## src/rtl/mc_ctrl_pkg.sv

```systemverilog
// mc_ctrl_pkg: opcodes, state encodings, mux codes and control-word type for the multicycle controller
package mc_ctrl_pkg;
    localparam logic [5:0] OP_R    = 6'b000000;
    localparam logic [5:0] OP_J    = 6'b000010;
    localparam logic [5:0] OP_JAL  = 6'b000011;
    localparam logic [5:0] OP_BEQ  = 6'b000100;
    localparam logic [5:0] OP_BNE  = 6'b000101;
    localparam logic [5:0] OP_ADDI = 6'b001000;
    localparam logic [5:0] OP_LW   = 6'b100011;
    localparam logic [5:0] OP_SW   = 6'b101011;

    typedef enum logic [3:0] {
        S_FETCH  = 4'd0,
        S_DECODE = 4'd1,
        S_MEMADR = 4'd2,
        S_MEMRD  = 4'd3,
        S_MEMWB  = 4'd4,
        S_MEMWR  = 4'd5,
        S_EXEC   = 4'd6,
        S_ALUWB  = 4'd7,
        S_BRANCH = 4'd8,
        S_JUMP   = 4'd9,
        S_ADDIEX = 4'd10,
        S_ADDIWB = 4'd11,
        S_JAL    = 4'd12,
        S_TRAP   = 4'd13
    } state_e;

    localparam logic [1:0] ALU_ADD   = 2'd0;
    localparam logic [1:0] ALU_SUB   = 2'd1;
    localparam logic [1:0] ALU_FUNCT = 2'd2;

    localparam logic [1:0] PC_ALU    = 2'd0;
    localparam logic [1:0] PC_ALUOUT = 2'd1;
    localparam logic [1:0] PC_JUMP   = 2'd2;

    localparam logic [1:0] RD_RT  = 2'd0;
    localparam logic [1:0] RD_RD  = 2'd1;
    localparam logic [1:0] RD_R31 = 2'd2;

    localparam logic [1:0] SRCB_B    = 2'd0;
    localparam logic [1:0] SRCB_4    = 2'd1;
    localparam logic [1:0] SRCB_SE   = 2'd2;
    localparam logic [1:0] SRCB_SESH = 2'd3;

    typedef struct packed {
        logic       pc_write;
        logic       pc_write_cond;
        logic       branch_ne;
        logic       iord;
        logic       mem_read;
        logic       mem_write;
        logic       ir_write;
        logic       memto_reg;
        logic       alu_src_a;
        logic       reg_write;
        logic [1:0] reg_dst;
        logic [1:0] alu_src_b;
        logic [1:0] alu_op;
        logic [1:0] pc_source;
        logic       trap;
    } ctrl_t;
endpackage

```

## src/rtl/mc_ctrl_decode.sv

```systemverilog
// mc_ctrl_decode: combinational state-to-control-word decode
module mc_ctrl_decode
    import mc_ctrl_pkg::*;
(
    input  state_e state_i,
    input  logic   bne_i,
    input  logic   mem_ok_i,
    output ctrl_t  ctrl_o
);
    // Moore decode; the fetch write-enables wait for the memory to deliver the instruction
    always_comb begin
        ctrl_o = '0;
        case (state_i)
            S_FETCH: begin
                ctrl_o.mem_read  = 1'b1;
                ctrl_o.alu_src_b = SRCB_4;
                ctrl_o.ir_write  = mem_ok_i;
                ctrl_o.pc_write  = mem_ok_i;
            end
            S_DECODE: ctrl_o.alu_src_b = SRCB_SESH;
            S_MEMADR, S_ADDIEX: begin
                ctrl_o.alu_src_a = 1'b1;
                ctrl_o.alu_src_b = SRCB_SE;
            end
            S_MEMRD: begin
                ctrl_o.mem_read = 1'b1;
                ctrl_o.iord     = 1'b1;
            end
            S_MEMWB: begin
                ctrl_o.reg_write = 1'b1;
                ctrl_o.memto_reg = 1'b1;
            end
            S_MEMWR: begin
                ctrl_o.mem_write = 1'b1;
                ctrl_o.iord      = 1'b1;
            end
            S_EXEC: begin
                ctrl_o.alu_src_a = 1'b1;
                ctrl_o.alu_op    = ALU_FUNCT;
            end
            S_ALUWB: begin
                ctrl_o.reg_write = 1'b1;
                ctrl_o.reg_dst   = RD_RD;
            end
            S_BRANCH: begin
                ctrl_o.alu_src_a     = 1'b1;
                ctrl_o.alu_op        = ALU_SUB;
                ctrl_o.pc_write_cond = 1'b1;
                ctrl_o.pc_source     = PC_ALUOUT;
                ctrl_o.branch_ne     = bne_i;
            end
            S_JUMP: begin
                ctrl_o.pc_write  = 1'b1;
                ctrl_o.pc_source = PC_JUMP;
            end
            S_ADDIWB: ctrl_o.reg_write = 1'b1;
            S_JAL: begin
                ctrl_o.pc_write  = 1'b1;
                ctrl_o.pc_source = PC_JUMP;
                ctrl_o.reg_write = 1'b1;
                ctrl_o.reg_dst   = RD_R31;
            end
            S_TRAP: ctrl_o.trap = 1'b1;
            default: ctrl_o = '0;
        endcase
    end
endmodule

```

## src/rtl/mc_ctrl_fsm.sv

```systemverilog
// mc_ctrl_fsm: multicycle CPU control FSM with memory handshake, hold, trap and retire counter
module mc_ctrl_fsm
    import mc_ctrl_pkg::*;
#(
    parameter bit MEM_HANDSHAKE = 1'b1,
    parameter bit TRAP_EN       = 1'b1,
    parameter int CNT_W         = 16
) (
    input  logic             Clk,
    input  logic             Reset,
    input  logic [5:0]       Opcode,
    input  logic             MemReady,
    input  logic             Hold,
    output logic [3:0]       State,
    output logic             PCWrite,
    output logic             PCWriteCond,
    output logic             BranchNe,
    output logic             IorD,
    output logic             MemRead,
    output logic             MemWrite,
    output logic             IRWrite,
    output logic             MemtoReg,
    output logic             ALUSrcA,
    output logic             RegWrite,
    output logic [1:0]       RegDst,
    output logic [1:0]       ALUSrcB,
    output logic [1:0]       ALUOp,
    output logic [1:0]       PCSource,
    output logic             Trap,
    output logic [CNT_W-1:0] InstrCount
);
    state_e           state_q, state_d;
    logic             bne_q, bne_d;
    logic [CNT_W-1:0] cnt_q, cnt_d;
    logic             mem_ok, stall;
    ctrl_t            raw, ctl;

    assign mem_ok = MemReady || !MEM_HANDSHAKE;
    assign stall  = Hold || (!mem_ok && state_q inside {S_FETCH, S_MEMRD, S_MEMWR});

    // Next state, branch flavour capture and retire count; everything freezes while stalled
    always_comb begin
        state_d = state_q;
        bne_d   = bne_q;
        cnt_d   = cnt_q;
        if (!stall) begin
            case (state_q)
                S_FETCH:  state_d = S_DECODE;
                S_DECODE: begin
                    bne_d = Opcode == OP_BNE;
                    case (Opcode)
                        OP_LW, OP_SW:   state_d = S_MEMADR;
                        OP_R:           state_d = S_EXEC;
                        OP_BEQ, OP_BNE: state_d = S_BRANCH;
                        OP_J:           state_d = S_JUMP;
                        OP_ADDI:        state_d = S_ADDIEX;
                        OP_JAL:         state_d = S_JAL;
                        default:        state_d = TRAP_EN ? S_TRAP : S_FETCH;
                    endcase
                end
                S_MEMADR: state_d = Opcode == OP_SW ? S_MEMWR : S_MEMRD;
                S_MEMRD:  state_d = S_MEMWB;
                S_EXEC:   state_d = S_ALUWB;
                S_ADDIEX: state_d = S_ADDIWB;
                S_TRAP:   state_d = S_TRAP;
                S_MEMWB, S_MEMWR, S_ALUWB, S_BRANCH, S_JUMP, S_ADDIWB, S_JAL: begin
                    state_d = S_FETCH;
                    cnt_d   = cnt_q + CNT_W'(1);
                end
                default:  state_d = S_FETCH;
            endcase
        end
    end

    // State, branch flag and counter registers with synchronous reset
    always_ff @(posedge Clk) begin
        if (Reset) begin
            state_q <= S_FETCH;
            bne_q   <= 1'b0;
            cnt_q   <= '0;
        end else begin
            state_q <= state_d;
            bne_q   <= bne_d;
            cnt_q   <= cnt_d;
        end
    end

    mc_ctrl_decode u_decode (
        .state_i  (state_q),
        .bne_i    (bne_q),
        .mem_ok_i (mem_ok),
        .ctrl_o   (raw)
    );

    // Reset silences every output; Hold suppresses only state-changing write enables
    always_comb begin
        ctl = Reset ? '0 : raw;
        if (Hold) begin
            ctl.mem_write     = 1'b0;
            ctl.reg_write     = 1'b0;
            ctl.pc_write      = 1'b0;
            ctl.pc_write_cond = 1'b0;
            ctl.ir_write      = 1'b0;
        end
    end

    assign State       = state_q;
    assign InstrCount  = cnt_q;
    assign PCWrite     = ctl.pc_write;
    assign PCWriteCond = ctl.pc_write_cond;
    assign BranchNe    = ctl.branch_ne;
    assign IorD        = ctl.iord;
    assign MemRead     = ctl.mem_read;
    assign MemWrite    = ctl.mem_write;
    assign IRWrite     = ctl.ir_write;
    assign MemtoReg    = ctl.memto_reg;
    assign ALUSrcA     = ctl.alu_src_a;
    assign RegWrite    = ctl.reg_write;
    assign RegDst      = ctl.reg_dst;
    assign ALUSrcB     = ctl.alu_src_b;
    assign ALUOp       = ctl.alu_op;
    assign PCSource    = ctl.pc_source;
    assign Trap        = ctl.trap;
endmodule

```

## config.mk

```make
export PLATFORM = ihp-sg13g2
export DESIGN_NAME = mc_ctrl_fsm
export DESIGN_NICKNAME = d
export VERILOG_FILES = /design/src/rtl/mc_ctrl_pkg.sv /design/src/rtl/mc_ctrl_decode.sv /design/src/rtl/mc_ctrl_fsm.sv
export SDC_FILE = /design/constraint.sdc
export NUM_CORES = 1
export LEC_CHECK = 0
export BUFFER_PORTS_ARGS = -buffer_cell sg13g2_buf_2
export CAP_MARGIN = 20
export CORE_MARGIN = 25
export CORE_UTILIZATION = 54
export DETAILED_ROUTE_END_ITERATION = 10
export MAX_ROUTING_LAYER = Metal4
export PLACE_DENSITY = 0.94
export REMOVE_ABC_BUFFERS = 1
export SYNTH_ARGS = -nofsm -noshare
export SYNTH_HDL_FRONTEND = slang
export SYNTH_SLANG_ARGS = --single-unit
```

## constraint.sdc

```tcl
create_clock -name Clk -period 1.3 [get_ports Clk]
set_clock_uncertainty 0.05 [all_clocks]
set_input_delay 0.26 -clock Clk [delete_from_list [all_inputs] [get_ports Clk]]
set_output_delay 0.26 -clock Clk [all_outputs]
set_load 0.01 [all_outputs]
```

==> metrics.txt, run 1 <==
max-slew violation count=0; Net Sw Frac=between 20 and 25%; Crit Path Max Fanout=5; power share of the clock group=approximately 18%; number of port buffers=between 40 and 50; Power Internal=about 1300 uW; Clock Path Buffers=2; # setup viols final=9; final instance area=~3900 sq um; CTS buffer count=5; most frequent cells after synthesis=nor2_1 (27), dfrbpq_1 (21), o21ai_1 (14); # Taps=0; Slew @ Worst Pin=between 0.2 and 0.25 ns; Hold Crit Class=in2reg; static leakage=~0.09 uW; hold_sp=Reset; final setup margin=-0.0298 ns; RSZ-0062 raised after global routing=yes; Yosys cell types=31; Die H=123 microns; Sw Pwr=between 400 and 500 uW; r2r setup slk=-0.01 ns; MaxCap Viol Count=0; Metal3 usage=under 10%; period utilization=102%; Metal2 Usage GRT=18.1%; Initial Util=between 50 and 60%; GRT overflow=0; combinational power share=roughly a quarter; placed cell count=around 290; CP max stage cell=nor4_2; worst vdd ir=0.00792 V; CTS tree=done; Netlist Area Pre-Place=2870 sq um; final wirelength=~8000 microns; htree depth=2; filler cell count=roughly 190; fmax=about 750 MHz; CTS root buf=buf_4; Finished Core Util=approximately four fifths; Finished Layout Cells=around 320; pre-CTS setup slack=roughly 0.0017 ns; Worst setup SP type=flip-flop; GRT Metal4 Usage=0%; post-synth top area cell=dfrbpq_1; final hold viol count=0; Area contributors post-synth=dfrbpq_1 (36%), nor2_1 (6.8%), xor2_1 (6.6%); GRT Total Usage=about 8.8%; Via density=approximately 6.1; ys flop type=dfrbpq_1; worst path bufs/invs=1; # hold bufs at CTS=0; max-fanout violation count=0; CTS Sinks=21; Pre-antenna DRT Iters=4; violated checks=negative setup slack; Pwr Density=423 nW/um^2; Die Area=15100 sq um; antenna-violating nets left=0; diode count=0; largest net degree at the start of global routing=9; DR WL/cell=between 20 and 30 microns; drt initial violations=between 200 and 250; register area share after synthesis=35.8%; outcome=finished, violations left; Layout area overhead=37.3%; worst r2r src=State[0]; CP top delay family=simple AND/OR/NAND/NOR gates; #FFs+latches synth=21; die width=123 microns; DP HPWL=between 5000 and 6000 microns; Worst EP arrival=~1.0 ns; Yosys Warn Count=1; Post-DP Area=around 3600 sq um; CP Capture Type=output port; GP Congestion=~0.65; Mapped Cells=approximately 200; number of top-level pins=49; Seq pwr share=a little under three fifths; DRC Markers=0; initial antenna violation count=0; critical-path cell list=nand2b_2, nor4_2, nor2b_2, buf_2; Avg Cell Area, Syn=14.0 sq um; core area=4930 sq um; clock transition at the registers of the reported paths=about 0.04 ns; share of layout cells above drive strength 1=28.2%; critical path class=reg2out; busiest grt layer=Metal2; Worst-Skew Late Latency=~0.19 ns; nets@finish=between 300 and 400; Core Rows=18; vias in the first global route=between 1500 and 2000; Yosys top cell area share=between 30 and 40%; Tmin final=between 1 and 1.5 ns; DR vias=around 1900; most numerous cell in the Yosys netlist=nor2_1; WP data required=about 1 ns; worst stage delay on the critical path=0.22 ns; first-pass GRT wire length=11100 microns; Setup crit start=State[0]; Slew HR=approximately nine tenths
state kept, by name, summed over array words and instances, names as in the netlist:
signal	count
bne_q	1
State	4
InstrCount	16
path summary, 6_finish.rpt:
path	endpoint	depth (start not counted)
min	InstrCount[3]	2
max reg2reg	InstrCount[13]	8
min reg2reg	bne_q	2
max	PCWriteCond	4
layout make-up:
cell class              count  area [sq um]  share of cell area, %
clock buffers               5          72.6                   1.84
inverters                   9          52.6                   1.33
repair buffers             98           896                   22.7
clock inverters             3          16.3                  0.414
flip-flops and latches     21          1040                   26.3
tie cells                  21           152                   3.87
multi-input cells         159          1720                   43.5
cell families (layout without fill, tap and decap cells):
logic type | Yosys count | count (layout) | synth area share [%]
xor+xnor | 17 | 17 | 8.59
flops | 21 | 21 | 35.8
buf+inv | 24 | 115 | 6.95
simple gates | 112 | 112 | 37.3
mux | 3 | 3 | 1.90
other cells | 1 | 21 | 0.253
compound gates | 27 | 27 | 9.22
placed cells by master (no fill, tap or decap), types with 5 or more instances in the layout:
master,count
a21oi_1,9
and2_1,9
buf_1,37
buf_2,54
buf_4,8
dfrbpq_1,17
inv_1,10
nand2_1,8
nand2b_1,6
nand3_1,9
nand4_1,11
nor2_1,25
nor3_1,8
nor4_1,5
nor4_2,5
o21ai_1,14
tiehi,21
xor2_1,13
power groups by stage:
stage | Clock [uW] | Sequential (uW) | Combinational [uW]
after floorplan | 0 | 964 | 164
after global placement | 0 | 930 | 347
after CTS | 302 | 919 | 375
after detailed placement | 0 | 931 | 354
after global routing | 319 | 928 | 484
final | 295 | 927 | 444
what timing repair did:
item,4_1_cts,5_1_grt
pin swaps,1,13
setup endpoints to repair,17,26
setup buffers,4,12
gates resized for setup,12,25
per-stage QoR:
stage	hold slack, ns	setup TNS, ns	power (uW)
after floorplan	0.223	-1.29	1130
after global placement	0.252	0	1280
after detailed placement	0.268	0	1280
after CTS	0.200	-0.0167	1600
after global routing	0.209	-1.73	1730
final	0.211	-0.126	1670
per-layer routing:
layer | part of all wire (%) | wire length, microns
Metal2 | 54 | 4400
Metal3 | 39 | 3180
Metal4 | 6.7 | 544
Metal5 | 0 | 0
Note: power is estimated with default switching activity, not from simulation.
==> run 2, diff against run 1 <==
- CORE_MARGIN: 25 -> unset
==> run 2 against run 1 <==
  * The run still ends with negative setup slack unresolved
  * Sequential power is 1% higher
  * Non-clock buffer count grew 2
  * Total power increased by 4.3%
  * Flip-flop and latch count stayed put
  * Sequential share of layout area is 0.30 points lower
  * Clock power increased by 6%
  * Critical path type unchanged
  * Largest cell class unchanged
  * Largest power group unchanged
  * Highest routed layer unchanged
==> metrics.txt, run 2 (synthesis gave the netlist of run 1 again) <==
largest net degree at the start of global routing=9; Initial Util=58.2%; Hold Crit Class=in2reg; Core Rows=18; worst hold slack=0.195 ns; Pre-antenna DRT Iters=4; Pwr Density=~440 nW/um^2; drt initial violations=~200; worst hold path endpoint=InstrCount[3]; final wirelength=8710 microns; initial antenna violation count=0; core area=4930 sq um; antenna-violating nets left=0; most frequent cells in the layout=buf_2 (55), buf_1 (38), nor2_1 (25); period utilization=107%; critical path class=reg2out; htree depth=2; DR vias=around 2000; Reg2Reg Depth=8; Via density=around 6.3; CTS root buf=buf_4; CTS tree=done; RR Endpoint=InstrCount[15]; # Taps=0; RSZ-0062 raised after global routing=yes; CP max stage cell=dfrbpq_2; worst vdd ir=around 0.0038 V; CP Capture Type=output port; Slew @ Worst Pin=0.246 ns; GRT overflow=0; worst r2r src=State[1]; clock transition at the registers of the reported paths=0.05 ns; Worst setup SP type=flip-flop; die width=108 microns; Layout area overhead=38.9%; pre-CTS setup slack=between 0.02 and 0.025 ns; CTS buffer count=5; # hold bufs at CTS=0; critical-path cell list=buf_8, nand2b_1, o21ai_1, and3_1, buf_2; Clock Path Buffers=2; nets@finish=327; GRT Total Usage=about an eighth; hold path depth=2; Crit Path Max Fanout=6; first-pass GRT wire length=around 11000 microns; Die Area=11600 sq um; static leakage=0.0892 uW; max-fanout violation count=0; Metal3 wire len=3250 microns; MaxCap Viol Count=0; Slew HR=between 90 and 100%; wire length on Metal2=about 4300 microns; final setup margin=-0.0948 ns; Largest register FFs=16; WP data required=around 1 ns; DR WL/cell=27.4 microns; max-slew violation count=0; Worst EP arrival=~1.1 ns; final hold viol count=0; hold_sp=Reset; Worst-Skew Late Latency=roughly 0.20 ns; outcome=finished, violations left; GP Congestion=about 0.67; # setup viols final=15; Metal4 Wirelength=about 1200 microns; worst stage delay on the critical path=roughly 0.25 ns; CTS Sinks=21; Pwr Total=approximately 1700 uW; diode count=0; vias in the first global route=approximately 1700; setup TNS=-0.368 ns; DRC Markers=0; r2r setup slk=-0.06 ns; fmax=approximately 720 MHz; number of port buffers=48; most common cell after layout, fill and taps aside=buf_2; Tmin final=1.39 ns; DP HPWL=around 5500 microns; share of layout cells above drive strength 1=28.6%; violated checks=negative setup slack; number of top-level pins=roughly 50; Post-DP Area=between 3000 and 4000 sq um; Die H=roughly 110 microns; final instance area=3990 sq um
run 2: changes by cell type in the layout (fill, tap and decap cells not counted):
| cell | delta |
|---|---|
| a21oi_1 | -1 |
| a21oi_2 | +1 |
| and2_1 | -1 |
| and2_2 | +1 |
| buf_1 | +1 |
| buf_2 | +1 |
| buf_4 | -2 |
| buf_8 | +2 |
| inv_2 | -1 |
| inv_8 | +1 |
| nor3_1 | +1 |
| nor3_2 | -1 |
run 2: worst max path at each step:
| stage | from | to | slack, ns | cells past startpoint |
|---|---|---|---|---|
| after global placement | Hold | InstrCount[15] | 0.10 | 6 |
| final | State[0] | ALUSrcB[1] | -0.09 | 5 |
| after floorplan | State[3] | InstrCount[15] | -0.17 | 5 |
| after detailed placement | Hold | InstrCount[13] | 0.02 | 7 |
| after global routing | State[0] | ALUSrcB[1] | -0.16 | 5 |
| after CTS | State[1] | RegWrite | -0.06 | 7 |
run 2: through the flow:
| step | std cells | util [%] |
|---|---|---|
| 3_3_place_gp | 291 | 72.3 |
| 6_report | 318 | 80.9 |
| 3_5_place_dp | 291 | 72.3 |
| 2_1_floorplan | 210 | - |
| 4_1_cts | 300 | 75.8 |
| 5_1_grt | 318 | 80.9 |
run 2: routing by layer:
metal / vias up / track usage [%] / share of wire [%]
Metal4: 0 / 0.932 / 13
Metal5: - / - / 0
Metal3: 149 / 12.0 / 37
Metal2: 909 / 24.4 / 49
Metal1: 936 / - / -
run 2: report_power, final:
| group | switching (uW) | total [uW] | internal (uW) |
|---|---|---|---|
| Sequential | 29.2 | 936 | 907 |
| Clock | 164 | 313 | 149 |
| Combinational | 263 | 489 | 225 |
| Total | 457 | 1740 | 1280 |
run 2: worst max-delay path: cells and delay by family (launching register included):
| kind | cells | cell delay, ns |
|---|---|---|
| buffers and inverters | 2 | 0.21 |
| AOI/OAI and AO/OA | 1 | 0.16 |
| DFF | 1 | 0.25 |
| and+or+nand+nor | 2 | 0.27 |
run 2: layout make-up:
cell class              instances  area, sq um
inverters                       9         63.5
fillers                       189          943
tie cells                      21          152
clock inverters                 3         16.3
multi-input cells             159         1720
clock buffers                   5         72.6
repair buffers                100          931
flip-flops and latches         21         1040
run 2: timing repair:
action	CTS	global route
setup buffers	1	18
gates resized for setup	16	23
pin swaps	0	10
setup endpoints to repair	15	20
